File: config.mk
export PLATFORM = ihp-sg13g2
export DESIGN_NAME = sipo_frame_deser
export DESIGN_NICKNAME = d
export VERILOG_FILES = /design/src/rtl/sipo_pkg.sv /design/src/rtl/sipo_frame_deser_shift_core.sv /design/src/rtl/sipo_frame_deser.sv
export SDC_FILE = /design/constraint.sdc
export NUM_CORES = 1
export LEC_CHECK = 0
export ABC_AREA = 1
export BUFFER_PORTS_ARGS = -buffer_cell sg13g2_buf_2
export CAP_MARGIN = 25
export CORE_ASPECT_RATIO = 0.8
export CORE_MARGIN = 22
export CORE_UTILIZATION = 35
export CTS_CLUSTER_DIAMETER = 200
export DETAILED_ROUTE_END_ITERATION = 6
export PLACE_DENSITY = 0.5
export SKIP_CTS_REPAIR_TIMING = 1
export SYNTH_ARGS = -nofsm -noshare
export SYNTH_HDL_FRONTEND = slang
export SYNTH_SLANG_ARGS = --single-unit
File: constraint.sdc
create_clock -name clk -period 16.58 [get_ports clk]
set_input_delay 0.829 -clock clk [delete_from_list [all_inputs] [get_ports clk]]
set_output_delay 0.829 -clock clk [all_outputs]
set_load 0.01 [all_outputs]
File: src/rtl/sipo_pkg.sv
// Shared constants, shift-side state encoding and sizing helper for the
// serial-to-parallel frame deserialiser.
package sipo_pkg;
    localparam int FRAME_BITS_DEF = 144;
    localparam int LANES_DEF      = 1;

    typedef enum logic {FILL, FULL} shift_state_t;

    function automatic int beats(input int frame, input int lanes);
        return frame / lanes;
    endfunction
endpackage

File: src/rtl/sipo_frame_deser_shift_core.sv
// Shift-side of the deserialiser: beat assembly, framing counter, start-of-frame
// resync and the FILL/FULL hand-off to the output register.
module sipo_shift_core
    import sipo_pkg::*;
#(
    parameter int FRAME_BITS = FRAME_BITS_DEF,
    parameter int LANES      = LANES_DEF,
    parameter bit MSB_FIRST  = 1'b0
) (
    input  logic                  clk,
    input  logic                  rst,
    input  logic                  in_valid,
    input  logic                  in_sof,
    input  logic [LANES-1:0]      in_data,
    input  logic                  out_free,
    output logic                  in_ready,
    output logic                  frame_done,
    output logic [FRAME_BITS-1:0] frame_bits,
    output logic                  sync_err
);
    localparam int BEATS = beats(FRAME_BITS, LANES);
    localparam int CNT_W = (BEATS > 1) ? $clog2(BEATS) : 1;
    localparam logic [CNT_W-1:0] LAST = CNT_W'(BEATS - 1);

    shift_state_t          state_q, state_d;
    logic [CNT_W-1:0]      beat_cnt_q, beat_cnt_d, eff_cnt;
    logic [FRAME_BITS-1:0] shift_q, shift_d, shifted;
    logic                  sync_err_q, sync_err_d;

    assign in_ready = (state_q == FILL);
    assign sync_err = sync_err_q;

    always_comb begin
        state_d    = state_q;
        beat_cnt_d = beat_cnt_q;
        shift_d    = shift_q;
        sync_err_d = 1'b0;
        frame_done = 1'b0;
        frame_bits = shift_q;
        eff_cnt    = beat_cnt_q;
        shifted    = MSB_FIRST ? ((shift_q << LANES) | FRAME_BITS'(in_data))
                               : ((shift_q >> LANES) | (FRAME_BITS'(in_data) << (FRAME_BITS - LANES)));
        case (state_q)
            FILL: begin
                if (in_valid) begin
                    shift_d    = shifted;
                    // sof forces this beat to be beat 0; older bits age out of the register
                    eff_cnt    = in_sof ? '0 : beat_cnt_q;
                    sync_err_d = in_sof && (beat_cnt_q != '0);
                    if (eff_cnt == LAST) begin
                        beat_cnt_d = '0;
                        if (out_free) begin
                            frame_done = 1'b1;
                            frame_bits = shifted;
                        end else begin
                            state_d = FULL;
                        end
                    end else begin
                        beat_cnt_d = eff_cnt + CNT_W'(1);
                    end
                end
            end
            FULL: begin
                if (out_free) begin
                    frame_done = 1'b1;
                    state_d    = FILL;
                end
            end
            default: state_d = FILL;
        endcase
    end

    always_ff @(posedge clk or posedge rst) begin
        if (rst) begin
            state_q    <= FILL;
            beat_cnt_q <= '0;
            shift_q    <= '0;
            sync_err_q <= 1'b0;
        end else begin
            state_q    <= state_d;
            beat_cnt_q <= beat_cnt_d;
            shift_q    <= shift_d;
            sync_err_q <= sync_err_d;
        end
    end
endmodule

File: src/rtl/sipo_frame_deser.sv
// Serial-to-parallel frame deserialiser: shift core plus a held output register
// with valid/ready hand-off and a delivered-frame counter.
module sipo_frame_deser
    import sipo_pkg::*;
#(
    parameter int FRAME_BITS = FRAME_BITS_DEF,
    parameter int LANES      = LANES_DEF,
    parameter bit MSB_FIRST  = 1'b0
) (
    input  logic                  clk,
    input  logic                  rst,
    input  logic                  in_valid,
    input  logic                  in_sof,
    input  logic [LANES-1:0]      in_data,
    output logic                  in_ready,
    output logic                  frame_valid,
    input  logic                  frame_ready,
    output logic [FRAME_BITS-1:0] frame_data,
    output logic                  sync_err,
    output logic [15:0]           frame_cnt
);
    if (FRAME_BITS % LANES != 0) begin : g_bad_geometry
        $error("FRAME_BITS must be a multiple of LANES");
    end

    logic                  frame_valid_q, frame_valid_d;
    logic [FRAME_BITS-1:0] frame_data_q, frame_data_d;
    logic [15:0]           frame_cnt_q, frame_cnt_d;
    logic                  consume, out_free, frame_done;
    logic [FRAME_BITS-1:0] frame_bits;

    // Output slot may be reloaded when empty or emptying this cycle
    assign consume  = frame_valid_q && frame_ready;
    assign out_free = !frame_valid_q || frame_ready;

    sipo_shift_core #(
        .FRAME_BITS(FRAME_BITS),
        .LANES     (LANES),
        .MSB_FIRST (MSB_FIRST)
    ) u_core (
        .clk       (clk),
        .rst       (rst),
        .in_valid  (in_valid),
        .in_sof    (in_sof),
        .in_data   (in_data),
        .out_free  (out_free),
        .in_ready  (in_ready),
        .frame_done(frame_done),
        .frame_bits(frame_bits),
        .sync_err  (sync_err)
    );

    always_comb begin
        frame_valid_d = frame_valid_q;
        frame_data_d  = frame_data_q;
        frame_cnt_d   = frame_cnt_q + {15'd0, consume};
        if (frame_done) begin
            frame_valid_d = 1'b1;
            frame_data_d  = frame_bits;
        end else if (consume) begin
            frame_valid_d = 1'b0;
        end
    end

    always_ff @(posedge clk or posedge rst) begin
        if (rst) begin
            frame_valid_q <= 1'b0;
            frame_data_q  <= '0;
            frame_cnt_q   <= '0;
        end else begin
            frame_valid_q <= frame_valid_d;
            frame_data_q  <= frame_data_d;
            frame_cnt_q   <= frame_cnt_d;
        end
    end

    assign frame_valid = frame_valid_q;
    assign frame_data  = frame_data_q;
    assign frame_cnt   = frame_cnt_q;
endmodule
==> results of run 1 <==
## state kept, by name, indices dropped and copies added (netlist names)
name	flops
u_core.shift_q	144
u_core.state_q	1
frame_valid	1
frame_cnt	16
u_core.sync_err	1
frame_data	144
u_core.beat_cnt_q	8
## cell usage in the layout (no fill, tap or decap), drive strengths merged
master and instances:
a21o 1, a21oi 11, a22oi 2, and3 1, buf 409, dfrbpq 315, inv 162, nand2 439
nand2b 2, nand3 5, nand4 4, nor2 10, nor2b 8, nor3 8, nor4 1, o21ai 436
xnor2 6, xor2 6
## per-stage QoR
step                std cells  cell area (um2)  util (%)
global placement         1776            27000      38.0
floorplan                1515            25000         -
CTS                      1826            29300      41.2
finish                   1826            29300      41.2
global route             1826            29300      41.2
detailed placement       1776            27000      38.0
## area by class of cell
type / instances / area [um2] / share of cell area, %
Sequential cell: 315 / 15400 / 52.6
Inverter: 162 / 882 / 3.01
Timing Repair Buffer: 359 / 2910 / 9.93
Clock buffer: 50 / 2270 / 7.74
Multi-Input combinational cell: 940 / 7820 / 26.7
## logic make-up after synthesis
family	synth area share [%]
and+or+nand+nor	14.2
AOI/OAI and AO/OA	16.4
DFF	61.8
buffers and inverters	6.94
xor gates and xnor gates	0.697
## critical path, delay by kind of cell
family | cells | cell delay (ps)
and+or+nand+nor | 5 | 1030
buffers and inverters | 9 | 1630
AOI/OAI and AO/OA | 2 | 130
## synth_stat cells
cell type	count	area share (%)
sg13g2_a21o_1	1	0.051
sg13g2_a21oi_1	11	0.40
sg13g2_a22oi_1	2	0.087
sg13g2_and3_1	1	0.051
sg13g2_buf_1	59	1.7
sg13g2_buf_2	26	0.94
sg13g2_buf_4	13	0.76
sg13g2_dfrbpq_1	315	62
sg13g2_inv_1	162	3.5
sg13g2_nand2_1	439	13
sg13g2_nand2b_1	2	0.073
sg13g2_nand3_1	5	0.18
sg13g2_nand4_1	4	0.17
sg13g2_nor2_1	10	0.29
sg13g2_nor2b_1	8	0.29
sg13g2_nor3_1	5	0.18
sg13g2_nor3_2	3	0.20
sg13g2_nor4_1	1	0.044
sg13g2_o21ai_1	436	16
sg13g2_xnor2_1	6	0.35
sg13g2_xor2_1	6	0.35
## worst min path at each step
stage / cells after the start / endpoint / slack, ps / start
floorplan: 2 / u_core.beat_cnt_q[1] / 270 / u_core.beat_cnt_q[1]
global placement: 2 / frame_data[127] / 280 / frame_data[127]
detailed placement: 2 / frame_data[132] / 280 / frame_data[132]
CTS: 2 / frame_data[132] / 290 / frame_data[132]
global route: 2 / frame_data[53] / 300 / frame_data[53]
finish: 2 / frame_data[128] / 280 / frame_data[128]
## power by group
group	switching, W	internal (W)
registers	0.0000280	0.00111
logic	0.0000595	0.0000356
clock network	0.000226	0.000439
total	0.000313	0.00158
## metal layers
| layer | vias up | wire [um] |
|---|---|---|
| Metal5 | - | 36 |
| Metal4 | 2 | 164 |
| Metal3 | 50 | 20500 |
| Metal2 | 4656 | 23700 |
| Metal1 | 5775 | - |
==> results.md, run 1 <==
| Group | Parameter | Value |
|:---|:---|:---|
| critical path | Setup crit start | in_sof |
| finish | Growth of design area from synthesis to finish | 17.3% |
| critical path | Length in cells of the worst reg-to-reg path | 16 |
| sta | Final setup TNS | 0 ps |
| sta | Period utilization | 21.1% |
| route | Final antenna-violating net count | 0 |
| sta | Setup Viol. Count Final | 0 |
| critical path | Data arrival time of the critical path | 3640 ps |
| run | Number of maximum-capacitance violations | 0 |
| die | Number of placement rows | 63 |
| finish | ANT cells | 0 |
| yosys | Count of state elements after synthesis | 315 |
| finish | Fraction of layout instances using a drive strength above 1 | 12.1% |
| grt | Antenna violations before repair | 0 |
| sta | Final hold viol count | 0 |
| yosys | Cell count after synthesis | 1515 |
| yosys | Number of synthesis warnings | 1 |
| placement | GPL Wtd Cong | 0.496 |
| route | Routed wire length | 44.5 mm |
| critical path | Largest stage delay on the critical path | 400 ps |
| placement | Post-placement setup slack | 12750 ps |
| sta | Timing-limited maximum frequency | 286 MHz |
| route | Total via count after detailed routing | 10.5k |
| clock network | Clock tree from TritonCTS | built |
| route | First-iteration detailed-routing DRC count | 358 |
| grt | Pin count of the biggest net entering global routing | 9 |
| power | Total power of the final layout | 0.00190 W |
| grt | Metal3 GRT Util | 10.2% |
| die | Overall die width | 343 um |
| yosys | Average size of a mapped cell | 16.5 um2 |
| grt | First-pass GRT wire length | 70.0 mm |
| die | Starting density of the core | 35.1% |
| clock network | CTS Buffer Depth | 3 |
| route | Wire per inst | 24.4 um |
| finish | Filler Cell Count | 4369 |
| yosys | Fraction of the yosys area taken by sequential cells | 61.8% |
| sta | Time the worst path needs with I/O delays and setup | 3490 ps |
| sta | Setup WS post-layout | 13090 ps |
| die | Total I/O pin count | 169 |
| grt | Global-route track usage on Metal2 | 13.8% |
| critical path | Maximum fanout encountered on the critical timing path | 8 |
| route | Via-to-Cell Ratio | 5.74 |
| power | Power Dens Cells | 64.7 mW/mm2 |
| sta | Count of final max-slew check failures | 0 |
| die | Placeable core region | 0.0711 mm2 |
| grt | Overall track demand over capacity in global routing | 5.91% |
| route | Number of design rule violations left after detail routing | 0 |
| placement | Port Buf Inserts | 168 |
| run status | Result of the run | finished clean |
| critical path | Cell repeated most along the worst path | sg13g2_buf_1 |
| power | Maximum resistive drop on vdd | 768 uV |
| sta | Post-route clock skew | 7.30 ps |
| grt | Via count of the first global-routing pass | 11.0k |
| sta | Max-fanout violation count | 0 |
| critical path | CP required | 16720 ps |
| yosys | Cell area after synthesis | 0.0250 mm2 |
| route | Count of TritonRoute iterations in the first routing pass | 4 |
| grt | Sum of overflow across all layers after global routing | 0 |
| clock network | Number of CTS-inserted buffers | 49 |
| min path | Type of the worst min-delay path | reg2reg |
| critical path | Worst path cell trace | buf_2, nor3_1, nand3_1, nand2b_1, nor4_1, buf_1, buf_1, buf_1, buf_1, buf_1, buf_1, buf_1, buf_1, nand2_1, o21ai_1, o21ai_1 |
| clock network | Clock transition at the registers of the reported paths | 20 ps |
| finish | Count of nets after finishing | 1833 |
| clock network | Clock sinks | 315 |
| critical path | CP endpoint | frame_data[60] |
| power | Static leakage power | 2760 nW |
| grt | Most used routing layer in global routing | Metal2 |
| grt | Metal4 usage | 0% |
| die | Die Area | 0.0970 mm2 |
| critical path | Worst-path cell with the longest stage delay | sg13g2_nor4_1 |
| critical path | Worst reg2reg path endpoint | frame_data[60] |
| critical path | Element type at the critical path end | flop |
| critical path | Start of the worst register-to-register path | u_core.beat_cnt_q[0] |
| sta | Measured slew at the worst slew-check pin | 483 ps |
| sta | Worst hold slack across all endpoints | 282 ps |
| sta | Slew HR | 80.7% |
| clock network | Clock root buffer master | sg13g2_buf_16 |
| placement | DP Wirelength | 34.1 mm |
| die | Die H | 283 um |
| critical path | Worst setup path class | in2reg |
| sta | Unrepaired setup endpoints after global routing | no |
| clock network | Clock network latency to the later pin of the worst-skew pair | 270 ps |
| clock network | Deepest level of the CTS H-tree | 3 |
| critical path | Reg-to-reg slack, setup | 13490 ps |
| yosys | Net count after synthesis | 1521 |
| yosys | Number of distinct library cell variants in the gate-level netlist after synthesis | 21 |
| critical path | Worst Setup Start Kind | primary input |
| die | Number of well taps | 0 |
Note: power is estimated with default switching activity, not from simulation.
==> inputs of run 2 (changes only) <==
==> constraint.sdc (replaced) <==
create_clock -name clk -period 3.4 [get_ports clk]
set_input_delay 0.17 -clock clk [delete_from_list [all_inputs] [get_ports clk]]
set_output_delay 0.17 -clock clk [all_outputs]
set_load 0.01 [all_outputs]
==> results.md, run 2 (synthesized netlist as in run 1, its figures left out) <==
| Group | Parameter | Value | Change |
|:---|:---|:---|:---|
| sta | Post-route clock skew | 5.32 ps | -1.98 ps |
| route | Count of TritonRoute iterations in the first routing pass | 4 | unchanged |
| critical path | Length in cells of the worst reg-to-reg path | 12 | -4 |
| critical path | Maximum fanout encountered on the critical timing path | 8 | unchanged |
| placement | GPL Wtd Cong | 0.503 | +1.3% |
| clock network | Number of CTS-inserted buffers | 49 | unchanged |
| finish | Area of all placed cells without fillers | 0.0294 mm2 | +0.34% |
| placement | Dpl cells | 1785 | +0.51% |
| critical path | Worst path cell trace | inv_1, nor3_1, nand3_1, nand2b_1, nor4_1, buf_2, buf_2, buf_1, buf_1, nand2_1, o21ai_1, o21ai_1 |  |
| critical path | Number of logic stages on the critical path including buffering | 12 | -4 |
| die | Overall die width | 343 um | unchanged |
| die | Number of placement rows | 63 | unchanged |
| finish | Growth of design area from synthesis to finish | 17.7% |  |
| finish | Count of nets after finishing | 1842 | +0.49% |
| finish | Commonest non-fill, non-tap cell in the layout | sg13g2_nand2_1 |  |
| sta | Max-fanout violation count | 0 | unchanged |
| clock network | Clock transition at the registers of the reported paths | 20 ps | about the same |
| power | Total power of the final layout | 0.00922 W | +390% |
| die | Starting density of the core | 35.1% | unchanged |
| finish | Filler Cell Count | 4389 | +0.46% |
| sta | Final setup TNS | 0 ps | unchanged |
| critical path | Worst-path cell with the longest stage delay | sg13g2_nor4_1 |  |
| grt | Antenna violations before repair | 0 | unchanged |
| clock network | Clock tree from TritonCTS | built |  |
| finish | Fraction of layout instances using a drive strength above 1 | 12.5% | +0.38 points |
| route | Number of design rule violations left after detail routing | 0 | unchanged |
| sta | Timing-limited maximum frequency | 454 MHz |  |
| clock network | Clock root buffer master | sg13g2_buf_16 |  |
| power | Maximum resistive drop on vdd | 6760 uV | +780% |
| route | First-iteration detailed-routing DRC count | 326 | -8.9% |
| sta | Worst hold slack across all endpoints | 97.4 ps | -185 ps |
| clock network | Clock sinks | 315 | unchanged |
| sta | Final hold viol count | 0 | unchanged |
| placement | DP Wirelength | 35.0 mm | +2.9% |
| route | Routed wire length | 45.7 mm | +2.6% |
| sta | Slew HR | 82.6% | +1.9 points |
| clock network | Deepest level of the CTS H-tree | 3 | unchanged |
| critical path | Worst setup path class | reg2reg |  |
| run | Number of maximum-capacitance violations | 0 | unchanged |
| critical path | Worst Setup Start Kind | flop |  |
| min path | Worst hold path stage count | 3 | +1 |
| grt | First-pass GRT wire length | 72.1 mm | +3.1% |
| sta | Unrepaired setup endpoints after global routing | no |  |
| grt | Via count of the first global-routing pass | 11.3k | +2.5% |
| power | Power Dens Cells | 314 mW/mm2 | +380% |
| critical path | Data arrival time of the critical path | 2350 ps | -1290 ps |
| placement | Area after DPL | 0.0271 mm2 | +0.37% |
| critical path | Largest stage delay on the critical path | 370 ps | -30 ps |
| sta | Time the worst path needs with I/O delays and setup | 2200 ps |  |
| min path | Type of the worst min-delay path | in2reg |  |
| sta | Period utilization | 64.8% |  |
| critical path | Cell type group with the largest total delay on the critical path | simple AND/OR/NAND/NOR gates |  |
| clock network | Clock network latency to the later pin of the worst-skew pair | 270 ps | about the same |
| sta | Measured slew at the worst slew-check pin | 436 ps | -47.3 ps |
| finish | ANT cells | 0 | unchanged |
| finish | Top library cells by usage in the layout, fill and taps aside | sg13g2_nand2_1, sg13g2_o21ai_1, sg13g2_dfrbpq_1, sg13g2_buf_1, sg13g2_buf_2 |  |
| power | Static leakage power | 2750 nW | -0.33% |
| route | Total via count after detailed routing | 10.6k | +0.72% |
| critical path | Element type at the critical path end | flop |  |
| grt | Pin count of the biggest net entering global routing | 9 | unchanged |
| placement | Port Buf Inserts | 168 | unchanged |
| run status | Result of the run | finished clean |  |
| grt | Overall track demand over capacity in global routing | 6.12% | +0.21 points |
| clock network | CTS Buffer Depth | 3 | unchanged |
| route | Via-to-Cell Ratio | 5.75 | +0.23% |
| die | Number of well taps | 0 | unchanged |
| route | Final antenna-violating net count | 0 | unchanged |
| critical path | Combined buffer and inverter count along the critical path | 5 | -4 |
| finish | Final cell count without fillers | 1835 | +0.49% |
| sta | Count of final max-slew check failures | 0 | unchanged |
| die | Total I/O pin count | 169 | unchanged |
| grt | Sum of overflow across all layers after global routing | 0 | unchanged |
| die | Placeable core region | 0.0711 mm2 | unchanged |
| route | Wire per inst | 24.9 um | +2.1% |
| critical path | CP required | 3540 ps | -13180 ps |
| die | Die Area | 0.0970 mm2 | unchanged |
| die | Die H | 283 um | unchanged |
| sta | Setup Viol. Count Final | 0 | unchanged |
[run 2: power breakdown]
| part | internal, W | switching (W) |
|---|---|---|
| clock | 0.00214 | 0.00109 |
| sequential | 0.00539 | 0.000133 |
| combinational | 0.000174 | 0.000297 |
| total | 0.00770 | 0.00152 |
[run 2: cell type report]
cell class,instances,area (um2),area share (%)
Clock buffer,50,2270,7.71
Inverter,162,884,3.00
Multi-Input combinational cell,940,7820,26.6
Sequential cell,315,15400,52.5
Timing Repair Buffer,368,3010,10.2
[run 2: final timing paths]
| path | endpoint | slack (ps) | from |
|---|---|---|---|
| worst max-delay path | frame_data[127] | 1200 | u_core.beat_cnt_q[0] |
| worst min-delay path | u_core.shift_q[143] | 100 | in_data |
| worst max register to register | frame_data[127] | 1200 | u_core.beat_cnt_q[0] |
| worst min register to register | frame_cnt[5] | 280 | frame_cnt[5] |
| max in group asynchronous | frame_data[54] | 2170 | rst |
| min in group asynchronous | frame_data[76] | 330 | rst |
[run 2: metal layers]
layer | track usage, % | vias to the layer above | routed length (um) | part of all wire, %
Metal2 | 14.4 | 4720 | 24300 | 53
Metal5 | 0 | - | 8 | 0.018
Metal1 | - | 5782 | - | -
Metal3 | 10.4 | 55 | 21000 | 46
Metal4 | 0 | 2 | 384 | 0.84
[run 2: worst min-delay path: stages]
cell and delay, ps:
sg13g2_buf_2 60, sg13g2_inv_1 50, sg13g2_a21oi_1 60
[run 2: through the flow]
stage | utilization [%] | worst slack (ps)
2_1_floorplan | - | 341
3_3_place_gp | 38.2 | 1220
3_5_place_dp | 38.2 | 1160
4_1_cts | 41.4 | 1210
5_1_grt | 41.4 | 869
6_report | 41.4 | 1200
==> inputs of run 3 (changes only) <==
--- a/config.mk
+++ b/config.mk
@@ -5,7 +5,7 @@
 export SDC_FILE = /design/constraint.sdc
 export NUM_CORES = 1
 export LEC_CHECK = 0
-export ABC_AREA = 1
+export ABC_AREA = 0
 export BUFFER_PORTS_ARGS = -buffer_cell sg13g2_buf_2
 export CAP_MARGIN = 25
 export CORE_ASPECT_RATIO = 0.8
==> constraint.sdc (replaced) <==
create_clock -name clk -period 2.1 [get_ports clk]
set_input_delay 0.105 -clock clk [delete_from_list [all_inputs] [get_ports clk]]
set_output_delay 0.105 -clock clk [all_outputs]
set_load 0.01 [all_outputs]
==> results.md, run 3 <==
| Group | Parameter | Value | Change |
|:---|:---|:---|:---|
| run status | Result of the run | finished clean |  |
| clock network | Number of CTS-inserted buffers | 49 | unchanged |
| yosys | Average size of a mapped cell | 27.9 um2 | +69% |
| sta | Period utilization | 81.0% | +16 points |
| yosys | Commonest register cell after synthesis | sg13g2_dfrbpq_1 |  |
| power | Total power of the final layout | 0.0144 W | +56% |
| route | Count of TritonRoute iterations in the first routing pass | 4 | unchanged |
| finish | Filler Cell Count | 4122 | -6.1% |
| grt | First-pass GRT wire length | 62.5 mm | -13% |
| sta | Measured slew at the worst slew-check pin | 306 ps | -130 ps |
| die | Number of well taps | 0 | unchanged |
| critical path | Cell repeated most along the worst path | sg13g2_a21oi_2 |  |
| placement | Port Buf Inserts | 168 | unchanged |
| yosys | Fraction of the yosys area taken by sequential cells | 61.2% | -0.60 points |
| sta | Max-fanout violation count | 0 | unchanged |
| sta | Time the worst path needs with I/O delays and setup | 1700 ps | -501 ps |
| grt | Sum of overflow across all layers after global routing | 0 | unchanged |
| die | Starting density of the core | 35.3% | +0.17 points |
| run | Number of maximum-capacitance violations | 0 | unchanged |
| critical path | Worst path cell trace | nand3_1, nor2_2, a21oi_2, a21oi_2, buf_8, buf_1, buf_2, mux2_1 |  |
| sta | Final setup TNS | 0 ps | unchanged |
| sta | Post-route clock skew | 5.00 ps | -0.330 ps |
| yosys | Cell count after synthesis | 905 | -40% |
| critical path | Element type at the critical path end | flop |  |
| route | Routed wire length | 40.7 mm | -11% |
| critical path | CP required | 2250 ps | -1290 ps |
| clock network | Deepest level of the CTS H-tree | 3 | unchanged |
| clock network | Clock tree from TritonCTS | built |  |
| min path | Type of the worst min-delay path | in2reg |  |
| critical path | Worst-path cell with the longest stage delay | sg13g2_dfrbpq_1 |  |
| clock network | Clock network latency to the later pin of the worst-skew pair | 270 ps | about the same |
| critical path | Largest stage delay on the critical path | 240 ps | -130 ps |
| critical path | Cell type group with the largest total delay on the critical path | buffers and inverters |  |
| route | Wire per inst | 33.5 um | +35% |
| yosys | Dominant cell by count in the synthesized netlist | sg13g2_mux2_1 |  |
| finish | Growth of design area from synthesis to finish | 16.3% |  |
| critical path | Maximum fanout encountered on the critical timing path | 8 | unchanged |
| placement | DP Wirelength | 30.2 mm | -14% |
| yosys | Count of state elements after synthesis | 315 | unchanged |
| yosys | Number of synthesis warnings | 1 | unchanged |
| route | Via-to-Cell Ratio | 6.15 | +6.9% |
| die | Die H | 284 um | +0.41% |
| route | Total via count after detailed routing | 7481 | -29% |
| yosys | Post-synth top area share | 61.2% | -0.60 points |
| sta | Unrepaired setup endpoints after global routing | no |  |
| yosys | Number of distinct library cell variants in the gate-level netlist after synthesis | 30 | +43% |
| placement | Dpl cells | 1166 | -35% |
| sta | Count of final max-slew check failures | 0 | unchanged |
| power | Maximum resistive drop on vdd | 12600 uV | +87% |
| finish | Count of nets after finishing | 1223 | -34% |
| critical path | Data arrival time of the critical path | 1850 ps | -500 ps |
| critical path | Worst setup path class | reg2reg |  |
| yosys | Net count after synthesis | 911 | -40% |
| grt | Antenna violations before repair | 0 | unchanged |
| grt | Overall track demand over capacity in global routing | 5.43% | -0.68 points |
| finish | Commonest non-fill, non-tap cell in the layout | sg13g2_mux2_1 |  |
| critical path | Combined buffer and inverter count along the critical path | 3 | -2 |
| grt | Via count of the first global-routing pass | 8827 | -22% |
| sta | Timing-limited maximum frequency | 588 MHz | +29% |
| finish | Final cell count without fillers | 1216 | -34% |
| sta | Setup Viol. Count Final | 0 | unchanged |
| power | Static leakage power | 2850 nW | +3.4% |
| critical path | Reg-to-reg slack, setup | 400 ps | -800 ps |
| sta | Slew HR | 87.8% | +5.2 points |
| placement | GPL Wtd Cong | 0.506 | +0.58% |
| yosys | Cell area after synthesis | 0.0252 mm2 | +0.97% |
| clock network | Clock root buffer master | sg13g2_buf_16 |  |
| sta | Final hold viol count | 0 | unchanged |
| sta | Worst hold slack across all endpoints | 49.3 ps | -48.1 ps |
| sta | Setup WS post-layout | 399 ps | -799 ps |
| yosys | Synth area leaders | sg13g2_dfrbpq_1, sg13g2_mux2_1, sg13g2_buf_16 |  |
| die | Die Area | 0.0978 mm2 | +0.83% |
| critical path | Worst Setup Start Kind | flop |  |
| die | Placeable core region | 0.0714 mm2 | +0.48% |
| finish | Top library cells by usage in the layout, fill and taps aside | sg13g2_mux2_1, sg13g2_dfrbpq_1, sg13g2_buf_2, sg13g2_buf_1, sg13g2_buf_16 |  |
| clock network | CTS Buffer Depth | 3 | unchanged |
| grt | Pin count of the biggest net entering global routing | 9 | unchanged |
| route | Number of design rule violations left after detail routing | 0 | unchanged |
| clock network | Clock transition at the registers of the reported paths | 30 ps | about the same |
| placement | Post-placement setup slack | 375 ps | -786 ps |
| die | Total I/O pin count | 169 | unchanged |
| die | Overall die width | 344 um | +0.42% |
| yosys | Top cells by count, synth | sg13g2_mux2_1, sg13g2_dfrbpq_1, sg13g2_buf_1 |  |
| finish | ANT cells | 0 | unchanged |
| yosys | Library cell with the largest summed area after synthesis | sg13g2_dfrbpq_1 |  |
| finish | Fraction of layout instances using a drive strength above 1 | 21.1% | +8.7 points |
| power | Power Dens Cells | 490 mW/mm2 | +56% |
| die | Number of placement rows | 63 | unchanged |
| route | Final antenna-violating net count | 0 | unchanged |
| route | First-iteration detailed-routing DRC count | 174 | -47% |
| clock network | Clock sinks | 315 | unchanged |
[run 3: where the power goes]
group	internal, W	switching (W)	total, W
registers	0.00847	0.000172	0.00865
clock network	0.00346	0.00174	0.00521
logic	0.000306	0.000220	0.000526
[run 3: through the flow]
step,utilization (%),area [um2]
final,41.1,29300
after global routing,41.1,29300
after CTS,41.1,29300
after detailed placement,37.9,27100
after global placement,37.9,27100
after floorplan,-,25200
[run 3: kinds of logic (layout without fill, tap and decap cells)]
family	after synthesis	after routing	synth area share (%)
flops	315	315	61.2
compound gates	19	19	0.770
buf+inv	67	378	3.93
simple gates	55	55	2.05
xor+xnor	16	16	0.921
mux	433	433	31.2
[run 3: per-layer routing]
layer	up-vias	routed length (um)	part of all wire (%)	track usage [%]
Metal5	-	0	0	0
Metal4	0	102	0.25	0
Metal3	12	20200	50	10.0
Metal2	3339	20400	50	11.8
Metal1	4130	-	-	-
[run 3: final cells by class]
cell class / instances / area, um2 / area share, %
flip-flops and latches: 315 / 15400 / 52.6
multi-input cells: 523 / 8810 / 30.0
repair buffers: 317 / 2760 / 9.42
clock buffers: 50 / 2270 / 7.73
inverters: 11 / 65.3 / 0.223
[run 3: worst paths after layout]
path                                      start  cells past startpoint                    to
hold / removal                           in_sof                      2  u_core.beat_cnt_q[5]
hold reg to reg                   frame_cnt[15]                      1         frame_cnt[15]
setup / recovery           u_core.beat_cnt_q[0]                      8        frame_data[52]
setup reg to reg           u_core.beat_cnt_q[0]                      8        frame_data[52]
max in group asynchronous                   rst                      6       frame_data[115]
min in group asynchronous                   rst                      2        frame_data[64]
